--- src/rtl/eviction_buffer.sv ---
// Write-back buffer between the L1 line port and physical memory.
// Absorbs dirty evictions, forwards buffered lines, drains when idle.
module eviction_buffer #(
  parameter int DEPTH = 4
) (
  input  logic         clk,
  input  logic         reset,
  input  logic         mem_read,
  input  logic         mem_write,
  input  logic [15:0]  mem_address,
  input  logic [127:0] mem_wdata,
  output logic [127:0] mem_rdata,
  output logic         mem_resp,
  output logic         pmem_read,
  output logic         pmem_write,
  output logic [15:0]  pmem_address,
  output logic [127:0] pmem_wdata,
  input  logic [127:0] pmem_rdata,
  input  logic         pmem_resp,
  output logic         empty,
  output logic         full
);
  localparam int PW = (DEPTH > 1) ? $clog2(DEPTH) : 1;
  localparam int CW = $clog2(DEPTH + 1);

  typedef enum logic [1:0] {
    IDLE, READ_MEM, DRAIN, RESP
  } state_t;

  state_t           r_state;
  logic [11:0]      r_tag  [DEPTH];
  logic [127:0]     r_data [DEPTH];
  logic [DEPTH-1:0] r_valid;
  logic [PW-1:0]    r_head;
  logic [PW-1:0]    r_tail;
  logic [CW-1:0]    r_count;
  logic [127:0]     r_rdata;
  logic             r_resp;
  logic             r_pread;
  logic             r_pwrite;

  logic [11:0]   w_tag;
  logic          w_hit;
  logic [PW-1:0] w_hit_idx;
  logic          w_unused;

  assign w_tag    = mem_address[15:4];
  assign w_unused = ^mem_address[3:0];

  // Tags are unique, so at most one entry can match.
  always_comb begin
    w_hit     = 1'b0;
    w_hit_idx = '0;
    for (int i = 0; i < DEPTH; i++) begin
      if (r_valid[i] && r_tag[i] == w_tag) begin
        w_hit     = 1'b1;
        w_hit_idx = PW'(i);
      end
    end
  end

  function automatic logic [PW-1:0] inc(
    input logic [PW-1:0] p
  );
    return (p == PW'(DEPTH - 1)) ? '0 : p + 1'b1;
  endfunction

  always_ff @(posedge clk) begin
    if (reset) begin
      r_state  <= IDLE;
      r_valid  <= '0;
      r_head   <= '0;
      r_tail   <= '0;
      r_count  <= '0;
      r_rdata  <= '0;
      r_resp   <= 1'b0;
      r_pread  <= 1'b0;
      r_pwrite <= 1'b0;
    end else begin
      unique case (r_state)
        IDLE: begin
          if (mem_read) begin
            if (w_hit) begin
              r_rdata <= r_data[w_hit_idx];
              r_resp  <= 1'b1;
              r_state <= RESP;
            end else begin
              r_pread <= 1'b1;
              r_state <= READ_MEM;
            end
          end else if (mem_write) begin
            if (w_hit) begin
              r_data[w_hit_idx] <= mem_wdata;
              r_resp  <= 1'b1;
              r_state <= RESP;
            end else if (!full) begin
              r_tag[r_tail]   <= w_tag;
              r_data[r_tail]  <= mem_wdata;
              r_valid[r_tail] <= 1'b1;
              r_tail  <= inc(r_tail);
              r_count <= r_count + 1'b1;
              r_resp  <= 1'b1;
              r_state <= RESP;
            end else begin
              r_pwrite <= 1'b1;
              r_state  <= DRAIN;
            end
          end else if (!empty) begin
            r_pwrite <= 1'b1;
            r_state  <= DRAIN;
          end
        end
        READ_MEM: begin
          if (pmem_resp) begin
            r_rdata <= pmem_rdata;
            r_pread <= 1'b0;
            r_resp  <= 1'b1;
            r_state <= RESP;
          end
        end
        DRAIN: begin
          if (pmem_resp) begin
            r_pwrite        <= 1'b0;
            r_valid[r_head] <= 1'b0;
            r_head  <= inc(r_head);
            r_count <= r_count - 1'b1;
            r_state <= IDLE;
          end
        end
        RESP: begin
          r_resp  <= 1'b0;
          r_state <= IDLE;
        end
        default: r_state <= IDLE;
      endcase
    end
  end

  assign mem_rdata  = r_rdata;
  assign mem_resp   = r_resp;
  assign pmem_read  = r_pread;
  assign pmem_write = r_pwrite;
  assign pmem_wdata = r_data[r_head];
  assign pmem_address = (r_state == READ_MEM)
                      ? {w_tag, 4'h0}
                      : {r_tag[r_head], 4'h0};
  assign empty = (r_count == '0);
  assign full  = (r_count == CW'(DEPTH));

endmodule

--- config.mk ---
export PLATFORM = ihp-sg13g2
export DESIGN_NAME = eviction_buffer
export DESIGN_NICKNAME = d
export VERILOG_FILES = /design/src/rtl/eviction_buffer.sv
export SDC_FILE = /design/constraint.sdc
export NUM_CORES = 1
export LEC_CHECK = 0
export ABC_AREA = 1
export BUFFER_PORTS_ARGS = -buffer_cell sg13g2_buf_2
export CELL_PAD_IN_SITES_DETAIL_PLACEMENT = 0
export CELL_PAD_IN_SITES_GLOBAL_PLACEMENT = 2
export CORE_MARGIN = 20
export CORE_UTILIZATION = 38
export DETAILED_ROUTE_END_ITERATION = 6
export PLACE_DENSITY_LB_ADDON = 0.1
export RECOVER_POWER = 100
export REMOVE_ABC_BUFFERS = 1
export SYNTH_ARGS = -nofsm -noshare
export SYNTH_HDL_FRONTEND = slang
export SYNTH_SLANG_ARGS = --single-unit
export TNS_END_PERCENT = 20
--- constraint.sdc ---
create_clock -name clk -period 2.13 [get_ports clk]
set_input_delay 0 -clock clk [delete_from_list [all_inputs] [get_ports clk]]
set_output_delay 0 -clock clk [all_outputs]
set_load 0.01 [all_outputs]
Word level (Yosys, flattened, before mapping)

Memory sizes are Yosys's and may differ from the RTL's. A register that Yosys moved wholly into a read port is not among the register bits.
Index checks and enable logic that the tools add are counted.

Add/subtract/negate cells: 4
Magnitude comparators: 4
Equality and inequality tests: 25
Muxes and demuxes: 76
Bitwise operators: 6
Reduce and logical (&&, ||, !) cells: 20

Operators with widths:

| operator                                                                             | number |
|---|---|
| 128-bit 2-to-1 mux                                                                   | 4 |
| 128-bit one-hot mux with 2 select lines                                              | 1 |
| 128-bit OR reduction                                                                 | 1 |
| 12-bit == test                                                                       | 4 |
| 1-bit 2-to-1 mux                                                                     | 37 |
| 2-bit 2-to-1 mux                                                                     | 15 |
| 4-bit 2-to-1 mux                                                                     | 5 |
| 3-bit inequality test (second input constant)                                        | 6 |
| 16-bit 2-to-1 mux                                                                    | 1 |
| 2-bit inequality test (second input constant)                                        | 8 |
| 3-bit 2-to-1 mux                                                                     | 5 |
| 6-bit AND reduction                                                                  | 2 |
| 5-bit AND reduction                                                                  | 2 |
| 2-bit == test (second input constant)                                                | 4 |
| 2-bit one-hot mux with 4 select lines                                                | 1 |
| 4-bit one-hot mux with 2 select lines                                                | 1 |
| 4-bit AND reduction                                                                  | 2 |
| 1-bit logical AND                                                                    | 6 |
| 2-bit by 3-bit < comparator with 1-bit output (second input constant)                | 2 |
| 3-bit one-hot mux with 2 select lines                                                | 1 |
| 2-bit by 1-bit adder with 2-bit output (second input constant)                       | 2 |
| 4-bit AND                                                                            | 1 |
| 1-bit demux with 2-bit select                                                        | 2 |
| 2-bit by 1-bit greater-or-equal comparator with 1-bit output (second input constant) | 2 |
| 16 further kinds                                                                     | 20 |

Bits in registers: 144
Bits in writable memories: 560
Bits of input ports: 277
Output and inout port bits: 277
Logic and storage cells: 146
Memories kept: 2

Memories:

| name   | depth | bits a word | read ports | clocked after Yosys merged registers in | write ports | RTL line | text |
|---|---|---|---|---|---|---|---|
| r_data | 4     | 128         | 2          | 1                                       | 1           | 32       | `logic [127:0] r_data [DEPTH];` |
| r_tag  | 4     | 12          | 5          | 1                                       | 1           | 31       | `logic [11:0] r_tag [DEPTH];` |

Depth between registers and ports, before layout

Gate-level depths: netlist of run 1.
An unclocked memory read counts as a cell.

Word-level depth: 15
Mapped depth: 23
Depth with buffers taken out: 16

Least setup slack after synthesis of run 1

OpenSTA, ideal clock, no wires.

Path type: register -> register
Start: memory r_tag[3][11]
End: memory r_data[2][100]
Setup time: 0.119 ns
Data arrival time: 1.511 ns
Data required time: 2.011 ns
Slack: 0.500 ns
Stages on the path, launching flop included: 22
Buffers on the path: 7
Clock period less this slack: 1.630 ns
Path through: dfrbpq_1 > buf_2 > nand2_2 > o21ai_1 > nor2_1 > nor2b_1 > nand2_1 > nand2_2 > buf_8 > nor2_2 > buf_8 > nand2_2 > nor2_2 > nor2_2 > nor2_2 > buf_8 > nand2_2 > buf_8 > buf_16 > buf_8 > nand2_2 > nand2_1

RTL lines:

| what               | RTL line |
|---|---|
| start: declaration | 31 |
| end: declaration   | 32 |

==> results of run 1 <==
==> logic make-up after synthesis <==
| family | after synthesis | share of synthesized area |
|---|---|---|
| DFF | 706 | 0.468 |
| buffers and inverters | 815 | 0.109 |
| AOI/OAI and AO/OA | 1435 | 0.180 |
| xor gates and xnor gates | 26 | 0.00511 |
| and+or+nand+nor | 2197 | 0.237 |
| other | 2 | 0.000197 |
==> synthesized netlist by cell type (all sizes together) <==
| cell | instances |
|---|---|
| inv | 318 |
| buf | 497 |
| nor3 | 9 |
| a21oi | 682 |
| nand2b | 6 |
| xnor2 | 13 |
| and2 | 2 |
| nand4 | 5 |
| o21ai | 613 |
| a22oi | 137 |
| nor2b | 12 |
| a221oi | 1 |
| nand3 | 656 |
| tielo | 1 |
| xor2 | 13 |
| a21o | 2 |
| dfrbpq | 706 |
| and3 | 1 |
| nor2 | 81 |
| nand2 | 1424 |
| tiehi | 1 |
| nand3b | 1 |
==> worst max-delay path: stages (launching register included) <==
cell and delay [ps]:
dfrbpq_1 210, xnor2_1 160, nand3_1 120, nor2_1 90
nand2_1 80, nand2_2 60, nor2_2 90, buf_1 80
nor3_1 110, nor2_2 100, inv_2 40, nand3_1 180
buf_8 150, buf_4 100, buf_2 140, nand2_1 50
nand2_1 60
==> area by class of cell <==
| cell class | count | area (um^2) |
|---|---|---|
| fillers | 11700 | 96800 |
| flip-flops and latches | 706 | 34600 |
| multi-input cells | 3658 | 31200 |
| repair buffers | 1592 | 16800 |
| clock buffers | 114 | 5170 |
| tie cells | 710 | 5150 |
| inverters | 318 | 1830 |
==> routing by layer <==
metal	global-route usage	wire length, um	vias up
Metal1	-	-	21000
Metal3	0.202	101000	700
Metal4	0.000790	5550	4
Metal2	0.279	111000	18200
Metal5	0	11	-
==> flip-flops by register name, indices dropped and copies added, names as in the netlist, named ones only <==
signal      cells
r_tail          2
r_data        512
pmem_read       1
r_head          2
r_state         2
mem_rdata     128
pmem_write      1
mem_resp        1
r_count         3
r_valid         4
r_tag          48
==> timing repair <==
action,CTS,global route
hold buffers,273,0
endpoints found under the hold margin,698,0
pin swaps,0,7
setup buffers,0,6
resized for setup,6,78
setup endpoints to repair,96,571
==> report_power, final <==
part	total [mW]	switching (mW)	internal [mW]
Clock	12.0	4.27	7.77
Combinational	6.09	3.59	2.50
Sequential	20.7	0.757	19.9
==> cell usage in the layout, fill, tap and decap left out, types with 12 or more instances in the layout <==
cell type / Yosys / final
nor2b_1: 12 / 12
nand2_2: 79 / 80
a21oi_1: 682 / 680
xor2_1: 13 / 13
dlygate4sd3_1: 0 / 273
inv_1: 305 / 304
buf_1: 236 / 628
buf_8: 85 / 72
dfrbpq_1: 706 / 704
buf_16: 17 / 117
buf_2: 106 / 556
nor2_1: 72 / 70
tiehi: 1 / 706
a22oi_1: 137 / 137
buf_4: 53 / 60
o21ai_1: 613 / 613
nand3_1: 656 / 656
xnor2_1: 13 / 13
nand2_1: 1345 / 1344
==> path summary, 6_finish.rpt <==
kind	from	end	slack, ps
max reg2reg	r_tag[1][4]$_DFFE_PP_	r_data[1][66]$_DFFE_PP_	170
min	mem_wdata[30]	r_data[0][30]$_DFFE_PP_	210
max	r_tag[1][4]$_DFFE_PP_	r_data[1][66]$_DFFE_PP_	170
min reg2reg	r_tag[0][6]$_DFFE_PP_	r_tag[0][6]$_DFFE_PP_	290
==> metrics by stage <==
| stage | TNS (ps) | util | total power, mW | instances | area [um^2] |
|---|---|---|---|---|---|
| after floorplan | -8926320 | - | 23.8 | 5392 | 72800 |
| after CTS | 0 | 0.494 | 39.1 | 7092 | 94600 |
| after detailed placement | -2220 | 0.444 | 26.7 | 6705 | 85000 |
| after global routing | -685 | 0.495 | 40.3 | 7098 | 94700 |
| after global placement | 0 | 0.444 | 26.7 | 6703 | 85000 |
| final | 0 | 0.495 | 38.8 | 7098 | 94700 |
==> summary.md, run 1 <==
| Metric | Value |
|---|---|
| Area Growth Syn to Fin | 28.3% |
| Fmax | 0.510 GHz |
| Number of global-route vias before repair | 40.9k |
| Dpl ws | -144 ps |
| Power density cells | 410 nW/um^2 |
| Root Driver | buf_16 |
| ANT cells | 0 |
| Routed via count | 39.8k |
| Nets | 7369 |
| DRT iter0 DRCs | 1864 |
| GP Congestion | 0.530 |
| Number of max-fanout violations in the final report | 1 |
| Critical Path AT | 2200 ps |
| Worst EP required | 2370 ps |
| Worst slew pin tran | 451 ps |
| First-pass detailed-route iteration total | 5 |
| Grt ovf | 0 |
| Synth Cell Area | 73800 um^2 |
| Hold slack final | 215 ps |
| CTS Buffer Depth | 3 |
| Largest net degree at the start of global routing | 17 |
| Number of H-tree levels | 4 |
| Endpoints failing setup | 0 |
| Min-Delay Path Depth | 4 |
| Final hold viol count | 0 |
| Worst-case reg-to-reg path depth | 16 |
| RSZ-0062 raised after global routing | true |
| Sink Count | 706 |
| Synth top area share | 0.468 |
| Slew Viols, Final | 0 |
| Drt wl/cell | 30.6 um |
| Antenna viol nets, final | 0 |
| DP HPWL | 171000 um |
| Worst-Skew Late Latency | 360 ps |
| Die height | 481 um |
| Syn_area_per_cell | 14.3 um^2 |
| Via/cell ratio | 5.61 |
| Largest area contributor in the netlist | dfrbpq_1 |
| PortBufs | 545 |
| Antenna violations before repair | 2 |
| Num CTS Buffers | 106 |
| Synth Instances | 5181 |
| CP endpoint kind | register |
| CTS tree | built |
| Die area | 231000 um^2 |
| Die width | 481 um |
| Failing checks | max-fanout violations |
| IR drop worst, VDD | 0.0192 V |
| Number of library cell types mapped by synthesis | 31 |
| Starting Density | 0.386 |
| Row count | 115 |
| Period Utilization, post-route | 0.921 |
| Top cells by area, synth | dfrbpq_1 47%, nand2_1 13%, a21oi_1 8.4%, nand3_1 8.1%, o21ai_1 7.5% |
| Gr usage total | 0.119 |
| Share of cells above drive strength 1 | 0.129 |
| Ports | 554 |
| Outcome | finished, violations left |
| Reg clk slew, reported paths | 20 ps |
| Leakage | 6530 nW |
| Worst Setup Start Kind | register |
| Wire length of the first global-routing pass | 315000 um |
| Yosys Warn Count | 1 |
| Post-layout minimum cycle time | 1960 ps |
| Rel. slew slack | 0.820 |
| Setup slack after layout | 168 ps |
| Register area share after synthesis | 0.468 |
| Worst hold path type | in -> reg |
| Crit path kind | reg -> reg |
| Drt total wl | 217000 um |
| Core Region | 192000 um^2 |
| Post-route clock skew | 11.9 ps |
| Synth Register Bits | 706 |
| MaxCap Viol Count | 0 |
| DRC | 0 |
| Tap cells | 0 |
| CP max FO | 8 |
No activity file was read; power rests on OpenSTA's default activity.
==> inputs of run 2 (changes only) <==
--- a/constraint.sdc
+++ b/constraint.sdc
@@ -3,2 +3,2 @@
 set_output_delay 0 -clock clk [all_outputs]
-set_load 0.01 [all_outputs]
+set_load 0.02 [all_outputs]
==> run 2 against run 1 <==
Effect of this change:
- sequential share of layout area grew 0.083 points
- utilization is 0.10 points lower
- via count decreased by 0.79%
- final area decreased by 0.21%
- highest routed layer unchanged
- the run still ends with max-fanout violations unresolved
- flip-flop and latch count did not move
- count of clock-buffer cells in the layout is the same
==> summary.md, run 2 (same netlist as run 1, synthesis figures left out) <==
| Metric | Value |
|---|---|
| Final Non-Filler Cells | 7108 (+0.14%) |
| Largest register by flop count | r_data |
| Grt ovf | 0 (unchanged) |
| Drt wl/cell | 30.4 um (-0.70%) |
| Post-layout minimum cycle time | 2030 ps (+67.4 ps) |
| Crit path kind | in -> reg |
| CTS Buffer Depth | 3 (unchanged) |
| GP Congestion | 0.529 (-0.17%) |
| Worst-Skew Late Latency | 370 ps (about the same) |
| DRC | 0 (unchanged) |
| Routed via count | 39.5k (-0.79%) |
| RSZ-0062 raised after global routing | true |
| Most common cell after layout, fill and taps aside | nand2_1 |
| Ports | 554 (unchanged) |
| Row count | 115 (unchanged) |
| Design Power | 39.3 mW (+1.2%) |
| Nets | 7379 (+0.14%) |
| Outcome | finished, violations left |
| Hold slack final | 211 ps (-3.91 ps) |
| Worst Setup Start Kind | primary input |
| Critical Path AT | 2280 ps (+80 ps) |
| Power density cells | 416 nW/um^2 (+1.4%) |
| Die width | 481 um (unchanged) |
| Drt total wl | 216000 um (-0.56%) |
| Period Utilization, post-route | 0.953 (+0.0317) |
| Antenna viol nets, final | 0 (unchanged) |
| Worst hold path type | in -> reg |
| Die area | 231000 um^2 (unchanged) |
| DP HPWL | 172000 um (+0.51%) |
| CP max FO | 8 (unchanged) |
| Most frequent cells in the layout | 1338 x nand2_1, 706 x tiehi, 700 x dfrbpq_1 |
| IR drop worst, VDD | 0.0490 V (+150%) |
| Fmax | 0.493 GHz (-3.3%) |
| Slew Viols, Final | 0 (unchanged) |
| Post-route clock skew | 12.2 ps (+0.283 ps) |
| Die height | 481 um (unchanged) |
| Reg clk slew, reported paths | 30 ps (about the same) |
| Sink Count | 706 (unchanged) |
| Num CTS Buffers | 106 (unchanged) |
| Cells after DPL | 6714 (+0.13%) |
| CTS tree | built |
| Worst slew pin tran | 349 ps (-102 ps) |
| Root Driver | buf_16 |
| Tap cells | 0 (unchanged) |
| Leakage | 6520 nW (-0.19%) |
| Number of global-route vias before repair | 40.7k (-0.61%) |
| Wire length of the first global-routing pass | 313000 um (-0.86%) |
| Final hold viol count | 0 (unchanged) |
| Dpl ws | -68.6 ps (+74.9 ps) |
| Number of max-fanout violations in the final report | 1 (unchanged) |
| Share of cells above drive strength 1 | 0.131 (+0.00179) |
| Worst EP required | 2380 ps (about the same) |
| Core Region | 192000 um^2 (unchanged) |
| Wl on Metal2 | 111000 um (about the same) |
| DRT iter0 DRCs | 1944 (+4.3%) |
| Setup slack after layout | 101 ps (-67.4 ps) |
| Antenna violations before repair | 1 (-1) |
| Area Growth Syn to Fin | 28.0% |
| Metal4 WL | 4820 um (-13%) |
| Number of H-tree levels | 4 (unchanged) |
| Starting Density | 0.386 (unchanged) |
| Post-route setup TNS | 0 ps (unchanged) |
| Gr usage total | 0.118 (-0.00109) |
| Failing checks | max-fanout violations |
| ANT cells | 0 (unchanged) |
| CP endpoint kind | register |
| Metal3 wire length | 101000 um (-0.50%) |
| Rel. slew slack | 0.861 (+0.0405) |
| Largest net degree at the start of global routing | 17 (unchanged) |
| First-pass detailed-route iteration total | 5 (unchanged) |
| Endpoints failing setup | 0 (unchanged) |
| Flip-flop count of the largest register after layout | 512 (unchanged) |
| MaxCap Viol Count | 0 (unchanged) |
| PortBufs | 545 (unchanged) |
| Via/cell ratio | 5.56 (-0.93%) |
==> run 2: changes by cell type in the layout (fill, tap and decap cells not counted), sizes merged <==
cell,previous run,this run
buf,1433,1443
==> run 2: final cells by class <==
class | instances | area [um^2]
Sequential cell | 706 | 34600
Timing Repair Buffer | 1602 | 16500
Inverter | 318 | 1840
Clock buffer | 114 | 5170
Fill cell | 11800 | 97000
Tie cell | 710 | 5150
Multi-Input combinational cell | 3658 | 31300
==> run 2: metrics by stage <==
| stage | cell area, um^2 | utilization |
|---|---|---|
| floorplan | 72800 | - |
| global placement | 84700 | 0.442 |
| detailed placement | 84700 | 0.442 |
| CTS | 94400 | 0.493 |
| global route | 94500 | 0.494 |
| finish | 94500 | 0.494 |
==> run 2: path summary, 6_finish.rpt <==
path | startpoint | to | slack (ps) | cells past startpoint
worst max-delay path | mem_address[12] | r_data[2][119]$_DFFE_PP_ | 100 | 21
worst max register to register | r_tag[2][1]$_DFFE_PP_ | r_data[0][75]$_DFFE_PP_ | 120 | 16
worst min register to register | r_tag[0][6]$_DFFE_PP_ | r_tag[0][6]$_DFFE_PP_ | 290 | 2
worst min-delay path | mem_wdata[109] | r_data[3][109]$_DFFE_PP_ | 210 | 4
==> run 2: report_power, final <==
group / switching, mW / internal, mW
registers: 0.773 / 19.9
clock network: 4.26 / 7.77
logic: 4.05 / 2.50
==> run 2: critical path: stages <==
cell and delay, ps:
dlygate4sd3_1 360, buf_2 130, inv_8 40, buf_1 120, nor2_1 60, nor2_2 80
nand3_1 110, nor2_2 90, nand2_2 70, nand2_2 60, nor2_2 70, buf_1 90
nand4_1 40, buf_2 100, nand2_2 70, nor2_2 160, buf_8 140, buf_4 130
buf_1 180, nand3_1 120, nand2_1 50
==> run 2: what timing repair did <==
action                                 in CTS  in global routing
endpoints found under the hold margin     698                  0
setup buffers                               3                  4
hold buffers                              273                  0
resized for setup                           8                104
pin swaps                                   1                 11
setup endpoints to repair                 122                543
==> run 2: metal layers <==
metal,up-vias,track usage,part of all wire
Metal1,21000,-,-
Metal2,17900,0.276,0.51
Metal3,689,0.200,0.47
Metal4,4,0.000323,0.022
Metal5,-,0,0.00026
